### src/rtl/cdb_arbiter.sv
// rtl/cdb_arbiter.sv - round-robin arbiter driving the registered common data bus
// Define CDB_ARB_FIXED_PRIO_EN for lowest-index-wins fixed priority (debug/bring-up only).

package cdb_arbiter_pkg;
  typedef struct packed {
    logic [3:0] cr0;
    logic       xer_so;
    logic       xer_ov;
    logic       xer_ca;
  } cond_exception_t;
endpackage

module cdb_arbiter
  import cdb_arbiter_pkg::*;
#(
  parameter int UNITS       = 4,
  parameter int RS_ID_WIDTH = 5,
  localparam int UNIT_W     = $clog2(UNITS),
  localparam int CX_W       = $bits(cond_exception_t)
) (
  input  logic                         clk,
  input  logic                         rst,
  input  logic [0:UNITS-1]             unit_valid,
  output logic [0:UNITS-1]             unit_ready,
  input  logic [UNITS*RS_ID_WIDTH-1:0] unit_rs_id,
  input  logic [UNITS*5-1:0]           unit_reg_addr,
  input  logic [UNITS*32-1:0]          unit_result,
  input  logic [UNITS*CX_W-1:0]        unit_cr0_xer,
  output logic                         cdb_valid,
  input  logic                         cdb_ready,
  output logic [RS_ID_WIDTH-1:0]       cdb_rs_id,
  output logic [4:0]                   cdb_reg_addr,
  output logic [31:0]                  cdb_result,
  output cond_exception_t              cdb_cr0_xer,
  output logic [UNIT_W-1:0]            cdb_unit
);

  logic                   cdb_valid_q, cdb_valid_d;
  logic [RS_ID_WIDTH-1:0] cdb_rs_id_q, cdb_rs_id_d;
  logic [4:0]             cdb_reg_addr_q, cdb_reg_addr_d;
  logic [31:0]            cdb_result_q, cdb_result_d;
  cond_exception_t        cdb_cr0_xer_q, cdb_cr0_xer_d;
  logic [UNIT_W-1:0]      cdb_unit_q, cdb_unit_d;
  logic [UNIT_W-1:0]      ptr_q, ptr_d;

  logic                   load_en;
  logic                   any_valid;
  logic                   transfer;
  logic [UNIT_W-1:0]      grant;
  logic [UNIT_W-1:0]      next_ptr;
  logic [RS_ID_WIDTH-1:0] sel_rs_id;
  logic [4:0]             sel_reg_addr;
  logic [31:0]            sel_result;
  cond_exception_t        sel_cr0_xer;

  assign load_en  = !cdb_valid_q || cdb_ready;
  assign transfer = load_en && any_valid;

  // Scan upward from ptr with wrap; in fixed-priority builds ptr stays 0,
  // which makes the same scan pick the lowest valid index.
  always_comb begin : grant_scan
    logic [UNIT_W-1:0] idx;
    grant     = '0;
    any_valid = 1'b0;
    idx       = '0;
    for (int k = 0; k < UNITS; k++) begin
      idx = UNIT_W'((int'(ptr_q) + k) % UNITS);
      if (!any_valid && unit_valid[idx]) begin
        any_valid = 1'b1;
        grant     = idx;
      end
    end
  end

`ifdef CDB_ARB_FIXED_PRIO_EN
  assign next_ptr = '0;
`else
  assign next_ptr = UNIT_W'((int'(grant) + 1) % UNITS);
`endif

  // Unit 0 sits in the most significant slice of each flattened payload bus.
  always_comb begin
    sel_rs_id    = '0;
    sel_reg_addr = '0;
    sel_result   = '0;
    sel_cr0_xer  = '0;
    for (int i = 0; i < UNITS; i++) begin
      if (UNIT_W'(i) == grant) begin
        sel_rs_id    = unit_rs_id[(UNITS-1-i)*RS_ID_WIDTH +: RS_ID_WIDTH];
        sel_reg_addr = unit_reg_addr[(UNITS-1-i)*5 +: 5];
        sel_result   = unit_result[(UNITS-1-i)*32 +: 32];
        sel_cr0_xer  = unit_cr0_xer[(UNITS-1-i)*CX_W +: CX_W];
      end
    end
  end

  always_comb begin
    unit_ready = '0;
    for (int i = 0; i < UNITS; i++) begin
      unit_ready[i] = rst && transfer && (UNIT_W'(i) == grant);
    end
  end

  always_comb begin
    cdb_valid_d    = cdb_valid_q;
    cdb_rs_id_d    = cdb_rs_id_q;
    cdb_reg_addr_d = cdb_reg_addr_q;
    cdb_result_d   = cdb_result_q;
    cdb_cr0_xer_d  = cdb_cr0_xer_q;
    cdb_unit_d     = cdb_unit_q;
    ptr_d          = ptr_q;
    if (load_en) begin
      cdb_valid_d = any_valid;
      if (any_valid) begin
        cdb_rs_id_d    = sel_rs_id;
        cdb_reg_addr_d = sel_reg_addr;
        cdb_result_d   = sel_result;
        cdb_cr0_xer_d  = sel_cr0_xer;
        cdb_unit_d     = grant;
        ptr_d          = next_ptr;
      end
    end
  end

  always_ff @(posedge clk or negedge rst) begin
    if (!rst) begin
      cdb_valid_q    <= 1'b0;
      cdb_rs_id_q    <= '0;
      cdb_reg_addr_q <= '0;
      cdb_result_q   <= '0;
      cdb_cr0_xer_q  <= '0;
      cdb_unit_q     <= '0;
      ptr_q          <= '0;
    end else begin
      cdb_valid_q    <= cdb_valid_d;
      cdb_rs_id_q    <= cdb_rs_id_d;
      cdb_reg_addr_q <= cdb_reg_addr_d;
      cdb_result_q   <= cdb_result_d;
      cdb_cr0_xer_q  <= cdb_cr0_xer_d;
      cdb_unit_q     <= cdb_unit_d;
      ptr_q          <= ptr_d;
    end
  end

  assign cdb_valid    = cdb_valid_q;
  assign cdb_rs_id    = cdb_rs_id_q;
  assign cdb_reg_addr = cdb_reg_addr_q;
  assign cdb_result   = cdb_result_q;
  assign cdb_cr0_xer  = cdb_cr0_xer_q;
  assign cdb_unit     = cdb_unit_q;

endmodule

### config.mk
export PLATFORM = asap7
export DESIGN_NAME = cdb_arbiter
export DESIGN_NICKNAME = d
export VERILOG_FILES = /design/src/rtl/cdb_arbiter.sv
export SDC_FILE = /design/constraint.sdc
export NUM_CORES = 1
export LEC_CHECK = 0
export BUFFER_PORTS_ARGS = -buffer_cell BUFx2_ASAP7_75t_R
export CAP_MARGIN = 25
export CORE_ASPECT_RATIO = 1.5
export CORE_UTILIZATION = 52
export CORNER = BC
export DETAILED_ROUTE_END_ITERATION = 10
export GPL_TIMING_DRIVEN = 0
export HOLD_SLACK_MARGIN = 12.0
export PLACE_DENSITY_LB_ADDON = 0.12
export REMOVE_ABC_BUFFERS = 1
export SYNTH_ARGS = -nofsm -noshare
export SYNTH_HDL_FRONTEND = slang
export SYNTH_SLANG_ARGS = --single-unit
### constraint.sdc
# times in ps, capacitances in fF
create_clock -name clk -period 565 [get_ports clk]
set_input_delay 56.5 -clock clk [delete_from_list [all_inputs] [get_ports clk]]
set_output_delay 56.5 -clock clk [all_outputs]
set_load 0.5 [all_outputs]
==> run summary, run 1 <==
post-synthesis instance total - 459
post-route clock period utilization - 65.2%
Rows - 49
pwr/cell area - 7310 nW/um^2
Max Cap Viol - 0
Clock Skew - 3.95 ps
Root Driver - BUFx4
Initial DRC Count - 310
Reg2Reg Depth - 5
Crit path depth - 5
syn_area_per_cell - 0.138 um^2
post-DR vias/cell - 7.72
Setup violations, final - 0
Worst Path Buf+Inv - 2
die area - 171 um^2
CP delay by family, top - compound AO/OA/AOI/OAI gates
HPWL after detailed placement - 1410 um
Layout fillers - 692
outcome - finished clean
TritonCTS clock tree - done
Slowest cell on crit path - AOI221x1
Clock Path Buffers - 2
die width - 11.0 um
DR DRC count - 0
worst hold path depth - 3
gpl congestion - 0.563
Slew @ Worst Pin - 226 ps
setup_tns - 0 ps
Nets - 923
CP Cell Sequence - INVx3, AO21x1, AOI221x1, AND3x1, BUFx2
Initial Util - 53.3%
worst-path fanout max - 29
hold_buf cts - 0
Hold Crit Class - in2reg
Final min period - 368 ps
Seq/Total Area, Yosys - 32.4%
gr ovfl total - 0
crit-path max cell delay - 93 ps
Slew headroom - 29.4%
fmax - 2720 MHz
first-pass GRT wire length - 3070 um
library cells used by synthesis - 25
clock transition at the registers of the reported paths - 24 ps
H-tree levels - 2
RSZ-0062 raised after global routing - false
worst path required time - 508 ps
CTS buffer count - 5
Skew-Pair Late Insertion Delay - 46 ps
Worst setup EP type - output pin
WP data arrival - 312 ps
largest net degree at the start of global routing - 59
total clock sinks - 54
# diodes - 0
CP startpoint kind - flop
Storage cell area - 20.5 um^2
max-slew violations - 0
Total Routing Usage GR - 13.8%
Yosys warning total - 1
area of the multi-input gates - 35.1 um^2
worst vdd ir - 2190 uV
cell area after technology mapping - 63.3 um^2
Port Buf Inserts - 258
Pleak - 39.2 nW
final hold violations - 0
setup bufs post-CTS - 0
flip-flop and latch count after synthesis - 54
post-CTS sizing - 0
Finished Cell Area - 83.8 um^2
vias in the first global route - 6263
Post-Place Cell Area - 82.8 um^2
drt first pass iters - 4
Placeable Area - 119 um^2
total wire length - 2000 um
drt wl/cell - 2.44 um
post-route ant nets - 0
share of layout cells above drive strength 1 - 67.0%
Area growth syn-to-layout - 32.5%
I/O Pins - 259
Die H - 15.5 um
path type of the worst setup path - reg2out
vias post-DR - 6319
registers in the layout, indices dropped and copies added (netlist names):
signal        count
cdb_cr0_xer       7
cdb_valid         1
cdb_result       32
cdb_rs_id         5
cdb_reg_addr      5
ptr_q             2
cdb_unit          2
where the power goes:
| part | leakage (nW) | switching (mW) | internal, mW |
|---|---|---|---|
| Clock | 0.805 | 0.0470 | 0.0435 |
| Combinational | 31.9 | 0.147 | 0.184 |
| Sequential | 6.50 | 0.0136 | 0.177 |
| Total | 39.2 | 0.208 | 0.405 |
cell usage in the layout (no fill, tap or decap), drive strengths merged, types with 2 or more instances in the layout:
cell / Yosys / layout
NAND2: 4 / 4
OA21: 55 / 55
OR2: 2 / 2
DFFASRHQN: 54 / 54
BUF: 59 / 268
TIEHI: 1 / 54
OA22: 49 / 49
AO221: 50 / 50
OAI21: 4 / 4
OR3: 2 / 2
AO32: 2 / 2
INV: 59 / 59
AND3: 4 / 4
OA211: 103 / 103
AO21: 7 / 7
logic make-up after synthesis:
logic type | synth area share [%]
other cells | 0.0691
buf+inv | 12.0
compound gates | 53.6
flops | 32.4
simple gates | 1.98
cell type report:
type                            count  share of cell area (%)
Clock buffer                        8                    1.18
Inverter                           59                    3.13
Multi-Input combinational cell    286                    41.9
Sequential cell                    54                    24.4
Tap cell                           98                    3.41
Tie cell                           54                    2.82
Timing Repair Buffer              260                    23.1
final timing paths:
| check | to | start | slack [ps] |
|---|---|---|---|
| worst max register to register | cdb_cr0_xer[5]$_DFFE_PN0P_ | ptr_q[1]$_DFFE_PN0P_ | 274 |
| worst min-delay path | cdb_valid$_DFFE_PN0P_ | cdb_ready | 27 |
| min in group asynchronous | cdb_result[3]$_DFFE_PN0P_ | rst | 46 |
| worst min register to register | cdb_unit[1]$_DFFE_PN0P_ | cdb_unit[1]$_DFFE_PN0P_ | 49 |
| worst max-delay path | unit_ready[1] | ptr_q[1]$_DFFE_PN0P_ | 197 |
| max in group asynchronous | cdb_result[25]$_DFFE_PN0P_ | rst | 478 |
per-layer routing:
layer | global-route usage, % | wire length, um | vias to the layer above
M2 | 24.3 | 539 | 3271
M6 | 0 | 5 | 2
M5 | 8.18 | 191 | 5
M1 | - | - | 2263
M3 | 28.9 | 971 | 623
M7 | 0 | 1 | -
M4 | 6.41 | 293 | 155
worst min-delay path: stages:
cell	delay, ps
BUFx2	12
INVx1	5
AO21x1	14
cells in the mapped netlist:
cell type    instances  share of area (%)
AND2x2               1               0.14
AND3x1               4               0.55
AO21x1               7               0.97
AO221x1             49                 11
AO221x2              1               0.25
AO32x1               2               0.37
AOI211x1             1               0.28
AOI21x1              1               0.18
AOI221x1             1               0.32
BUFx2               44                5.1
BUFx3                7               0.97
BUFx6f               8                1.8
DFFASRHQNx1         54                 32
INVx1               57                3.9
INVx2                1              0.092
INVx3                1               0.12
NAND2x1              2               0.28
NAND2x2              2               0.46
OA211x2            103                 19
OA21x2              55                8.9
OA22x2              49                 11
OAI21x1              4               0.74
OR2x2                2               0.28
OR3x1                2               0.28
TIEHIx1              1              0.069
through the flow:
step	util [%]	hold slack, ps	setup slack [ps]	cells	total power [mW]
after floorplan	-	39.6	306	453	0.416
after global placement	69.4	48.0	254	809	0.519
after detailed placement	69.9	47.9	254	811	0.524
after CTS	70.7	28.0	204	819	0.612
after global routing	70.7	26.3	187	819	0.632
final	70.7	27.4	197	819	0.612
Power figures use the tool's default switching activity.
==> run 2, diff against run 1 <==
--- a/config.mk
+++ b/config.mk
@@ -5,10 +5,11 @@
 export SDC_FILE = /design/constraint.sdc
 export NUM_CORES = 1
 export LEC_CHECK = 0
+export ABC_AREA = 1
 export BUFFER_PORTS_ARGS = -buffer_cell BUFx2_ASAP7_75t_R
 export CAP_MARGIN = 25
 export CORE_ASPECT_RATIO = 1.5
-export CORE_UTILIZATION = 52
+export CORE_UTILIZATION = 51
 export CORNER = BC
 export DETAILED_ROUTE_END_ITERATION = 10
 export GPL_TIMING_DRIVEN = 0
==> constraint.sdc (replaced) <==
# times in ps, capacitances in fF
create_clock -name clk -period 340 [get_ports clk]
set_input_delay 34 -clock clk [delete_from_list [all_inputs] [get_ports clk]]
set_output_delay 34 -clock clk [all_outputs]
set_load 0.5 [all_outputs]
==> run 2 against run 1 <==
  * Synthesized area increased by 27%
  * Sequential share of layout area decreased by 6.7 points
  * Synthesized cell count increased by 46%
  * Utilization increased by 4.7 points
  * Routed wire length increased by 3.9%
  * Via count increased by 12%
  * Setup slack got worse by 190 ps
==> run summary, run 2 <==
Synth area leaders - DFFASRHQNx1 26%, NAND3x1 21%, NOR2x1 12%
gr ovfl total - 0
max-slew violations - 0
TritonCTS clock tree - done
gpl congestion - 0.536
most common cell after layout, fill and taps aside - BUFx2
post-route ant nets - 0
worst-path fanout max - 5
worst reg2reg endpoint - cdb_result[21]$_DFFE_PN0P_
Clock Path Buffers - 2
syn_area_per_cell - 0.119 um^2
most frequent cells in the layout - 341 x BUFx2, 111 x INVx1, 107 x NOR2x1
max FFs per register - 32
Synth area leader - DFFASRHQNx1
flip-flop and latch count after synthesis - 54
# diodes - 0
DR DRC count - 0
worst path required time - 306 ps
Slew @ Worst Pin - 205 ps
Port Buf Inserts - 258
Rows - 56
Yosys warning total - 1
Placeable Area - 153 um^2
Final min period - 338 ps
Die H - 17.3 um
Slew headroom - 36.0%
Layout fillers - 775
largest net degree at the start of global routing - 59
Min-Delay Endpoint - cdb_result[27]$_DFFE_PN0P_
Area growth syn-to-layout - 44.6%
drt first pass iters - 4
cell area after technology mapping - 80.1 um^2
list of most frequent post-synthesis cells - 113 x INVx1, 108 x NOR2x1, 103 x NAND3x1
Async S/R FF share, synth - 100%
CP Cell Sequence - XNOR2x1, NAND2x1, NAND2x1, NOR2x1, NOR2x1, INVx1, OAI21x1, BUFx16f, AND4x1, BUFx3
Max Cap Viol - 0
Final Util - 75.4%
Worst setup EP type - output pin
Seq/Total Area, Yosys - 25.6%
Hold Startpoint - unit_result[27]
worst hold path depth - 4
Setup violations, final - 0
outcome - finished clean
Root Driver - BUFx4
Skew-Pair Late Insertion Delay - 44 ps
vias post-DR - 7098
clock transition at the registers of the reported paths - 23 ps
share of layout cells above drive strength 1 - 43.4%
Clock Skew - 3.26 ps
drt wl/cell - 1.75 um
Total Routing Usage GR - 11.7%
top cell type's share of synthesized area - 25.6%
vias in the first global route - 7438
fmax - 2960 MHz
Reg2Reg Depth - 14
HPWL after detailed placement - 1610 um
Synth Flop Type - DFFASRHQNx1
final hold violations - 0
library cells used by synthesis - 22
Initial Util - 52.2%
hold_ws - 12.8 ps
crit-path max cell delay - 68 ps
Nets - 1280
path type of the worst setup path - reg2out
die area - 212 um^2
I/O Pins - 259
first-pass GRT wire length - 3270 um
H-tree levels - 2
CP startpoint kind - flop
total clock sinks - 54
post-DR vias/cell - 5.97
R2R Path Start - ptr_q[1]$_DFFE_PN0P_
die width - 12.2 um
Initial DRC Count - 165
Slowest cell on crit path - DFFASRHQNx1
post-route clock period utilization - 99.3%
post-synthesis instance total - 671
WP data arrival - 304 ps
setup_tns - 0 ps
most frequent cell after synthesis - INVx1
R2R Setup Slk - 9 ps
Hold Crit Class - in2reg
RSZ-0062 raised after global routing - true
CTS buffer count - 5
total wire length - 2080 um
-- run 2: what timing repair did --
action	4_1_cts	5_1_grt
setup buffers	8	21
pin swaps	4	8
gates resized for setup	9	12
gates cloned	2	0
hold endpoints to repair	50	1
setup endpoints to repair	56	51
hold buffers	84	1
-- run 2: layout make-up --
| class | instances | area (um^2) | area share, % |
|---|---|---|---|
| clock inverter | 1 | 0.0729 | 0.0630 |
| tie | 54 | 2.36 | 2.04 |
| sequential | 54 | 20.5 | 17.7 |
| clock buffer | 6 | 0.685 | 0.592 |
| tap | 112 | 3.27 | 2.82 |
| multi-input combinational | 453 | 50.8 | 43.9 |
| timing repair buffer | 394 | 33.1 | 28.6 |
| inverter | 115 | 5.09 | 4.40 |
-- run 2: worst max-delay path by stage --
stage,from,to,slack (ps),cells past startpoint
finish,ptr_q[1]$_DFFE_PN0P_,unit_ready[0],2,10
global route,ptr_q[0]$_DFFE_PN0P_,unit_ready[0],-5,11
CTS,ptr_q[0]$_DFFE_PN0P_,unit_ready[0],0.04,11
detailed placement,ptr_q[0]$_DFFE_PN0P_,ptr_q[1]$_DFFE_PN0P_,-73,11
global placement,ptr_q[0]$_DFFE_PN0P_,ptr_q[1]$_DFFE_PN0P_,-327,11
floorplan,ptr_q[0]$_DFFE_PN0P_,ptr_q[1]$_DFFE_PN0P_,-242,11
-- run 2: worst max-delay path: cells and delay by family (launching register included) --
family                    cells  cell delay [ps]
AOI/OAI and AO/OA             1               17
xor gates and xnor gates      1               29
buffers and inverters         3               48
DFF                           1               68
and+or+nand+nor               5               92
-- run 2: through the flow --
stage	worst slack, ps	std cells	area (um^2)
finish	2.49	1189	116
global route	-5.33	1189	116
CTS	0.0411	1167	113
detailed placement	-72.7	1066	105
global placement	-327	1045	99.8
floorplan	-242	675	77.8
-- run 2: metal layers --
metal / global-route usage (%) / wire length [um] / vias up
M7: 0 / 0 / -
M6: 0 / 0 / 0
M5: 5.75 / 173 / 0
M4: 3.60 / 196 / 172
M3: 26.1 / 1110 / 440
M2: 21.2 / 602 / 3608
M1: - / - / 2878
-- run 2: logic make-up after synthesis --
logic type,after synthesis,synth area share (%)
other cells,1,0.0546
simple gates,337,46.4
xor+xnor,2,0.437
compound gates,113,15.4
flops,54,25.6
buf+inv,164,12.1
Power of run 2 is not shown: default switching activity piles up to over one toggle a cycle in this logic, so the estimate is an artifact.
==> run 3, diff against run 2 <==
--- a/config.mk
+++ b/config.mk
@@ -16,6 +16,9 @@
 export HOLD_SLACK_MARGIN = 12.0
 export PLACE_DENSITY_LB_ADDON = 0.12
 export REMOVE_ABC_BUFFERS = 1
+export SETUP_SLACK_MARGIN = 5.0
+export SLEW_MARGIN = 20
 export SYNTH_ARGS = -nofsm -noshare
 export SYNTH_HDL_FRONTEND = slang
 export SYNTH_SLANG_ARGS = --single-unit
+export TNS_END_PERCENT = 100
==> run 3 against run 2 <==
  * Routed wire length is 0.67% higher
  * Die area stayed put
  * Critical path depth is 2 higher
  * Via count is 1.2% higher
  * Global-route usage is 0.087 points lower
  * Clock skew is 0.10 ps lower
  * Non-clock buffer count is 10 lower
  * Hold slack worse by 0.33 ps
  * Critical endpoint unchanged
  * Largest cell class unchanged
==> run summary, run 3 (same netlist as run 2, synthesis figures left out) <==
R2R Setup Slk - 15 ps
HPWL after detailed placement - 1630 um
Slew headroom - 31.2%
vias post-DR - 7183
TritonCTS clock tree - done
total wire length - 2090 um
Final min period - 332 ps
max FFs per register - 32
Total Routing Usage GR - 11.6%
Worst setup EP type - output pin
total clock sinks - 54
die area - 212 um^2
post-route ant nets - 0
fmax - 3010 MHz
worst hold path depth - 4
final hold violations - 0
Max Cap Viol - 0
CP startpoint kind - flop
die width - 12.2 um
Slew @ Worst Pin - 220 ps
Reg2Reg Depth - 16
clock transition at the registers of the reported paths - 22 ps
Initial Util - 52.2%
M4 routed WL - 201 um
Clock Path Buffers - 2
outcome - finished clean
gpl congestion - 0.536
Cells after DPL - 1068
drt wl/cell - 1.78 um
Initial DRC Count - 109
I/O Pins - 259
RSZ-0062 raised after global routing - true
max-slew violations - 0
worst reg2reg endpoint - cdb_result[16]$_DFFE_PN0P_
CP Cell Sequence - BUFx6f, XNOR2x1, NAND2x1, NAND2x1, NOR2x1, NOR2x1, INVx1, OAI21x1, BUFx10, BUFx16f, AND4x1, BUFx3
routed wl M3 - 1120 um
Rows - 56
worst path required time - 306 ps
Clock Skew - 3.16 ps
Slowest cell on crit path - DFFASRHQNx1
worst-path fanout max - 5
Placeable Area - 153 um^2
Port Buf Inserts - 258
# diodes - 0
Skew-Pair Late Insertion Delay - 44 ps
R2R Path Start - ptr_q[0]$_DFFE_PN0P_
WP data arrival - 298 ps
post-DR vias/cell - 6.10
Root Driver - BUFx4
crit-path max cell delay - 53 ps
Die H - 17.3 um
Area growth syn-to-layout - 43.8%
drt first pass iters - 3
DRT M2 WL - 584 um
CTS buffer count - 5
first-pass GRT wire length - 3250 um
DR DRC count - 0
share of layout cells above drive strength 1 - 42.8%
Min-Delay Endpoint - cdb_result[22]$_DFFE_PN0P_
most common cell after layout, fill and taps aside - BUFx2
largest net degree at the start of global routing - 65
gr ovfl total - 0
post-route clock period utilization - 97.6%
most frequent cells in the layout - 319 x BUFx2, 111 x INVx1, 107 x NOR2x1
fin cells - 1177
path type of the worst setup path - reg2out
Hold Startpoint - unit_result[118]
vias in the first global route - 7336
highest metal used - M5
Setup violations, final - 0
H-tree levels - 2
Hold Crit Class - in2reg
Nets - 1269
-- run 3: cell count changes in the layout (fill, tap and decap cells not counted), moves of 2 or more --
cell / delta
NAND2x2: +2
BUFx2: -22
BUFx3: +6
BUFx16f: -2
BUFx6f: +4
BUFx12: +3
NAND2x1: -2
-- run 3: repair_timing --
action / 4_1_cts / 5_1_grt
setup endpoints to repair: 54 / 38
resized for setup: 9 / 13
hold buffers: 57 / 5
endpoints found under the hold margin: 45 / 5
setup buffers: 18 / 20
gates cloned: 1 / 2
pin swaps: 9 / 14
-- run 3: how the worst max path moves through the flow --
stage | startpoint | end | cells after the start
2_1_floorplan | ptr_q[0]$_DFFE_PN0P_ | ptr_q[1]$_DFFE_PN0P_ | 11
3_3_place_gp | ptr_q[0]$_DFFE_PN0P_ | ptr_q[1]$_DFFE_PN0P_ | 11
3_5_place_dp | ptr_q[0]$_DFFE_PN0P_ | ptr_q[1]$_DFFE_PN0P_ | 13
4_1_cts | ptr_q[0]$_DFFE_PN0P_ | unit_ready[0] | 13
5_1_grt | ptr_q[0]$_DFFE_PN0P_ | unit_ready[0] | 12
6_report | ptr_q[0]$_DFFE_PN0P_ | unit_ready[0] | 12
-- run 3: through the flow --
stage	hold slack, ps	TNS (ps)	worst slack, ps	cell area, um^2	util, %
floorplan	17.1	-12517	-242	77.8	-
global placement	40.0	-16852	-327	99.8	65.0
detailed placement	40.6	-2228	-54.8	105	68.4
CTS	12.0	0	4.23	112	73.0
global route	12.1	-1.87	-1.87	115	75.0
finish	12.5	0	8.05	115	75.0
-- run 3: critical path, delay by kind of cell, from the launching register on --
kind	cells	cell delay [ps]
AND/OR/NAND/NOR	5	83
buffers and inverters	5	82
flip-flops	1	53
XOR/XNOR	1	20
AO/OA/AOI/OAI	1	10
-- run 3: metal layers --
metal	vias up	GRT usage, %
M1	2854	-
M2	3699	20.4
M3	450	25.8
M4	180	3.69
M5	0	6.41
M6	0	0
M7	-	0
-- run 3: area by class of cell --
cell class,count,area [um^2]
fill,796,38.4
sequential,54,20.5
tie,54,2.36
inverter,115,5.09
tap,112,3.27
clock buffer,6,0.685
multi-input combinational,452,50.5
timing repair buffer,384,32.7
Power of run 3 is left out for the same reason.
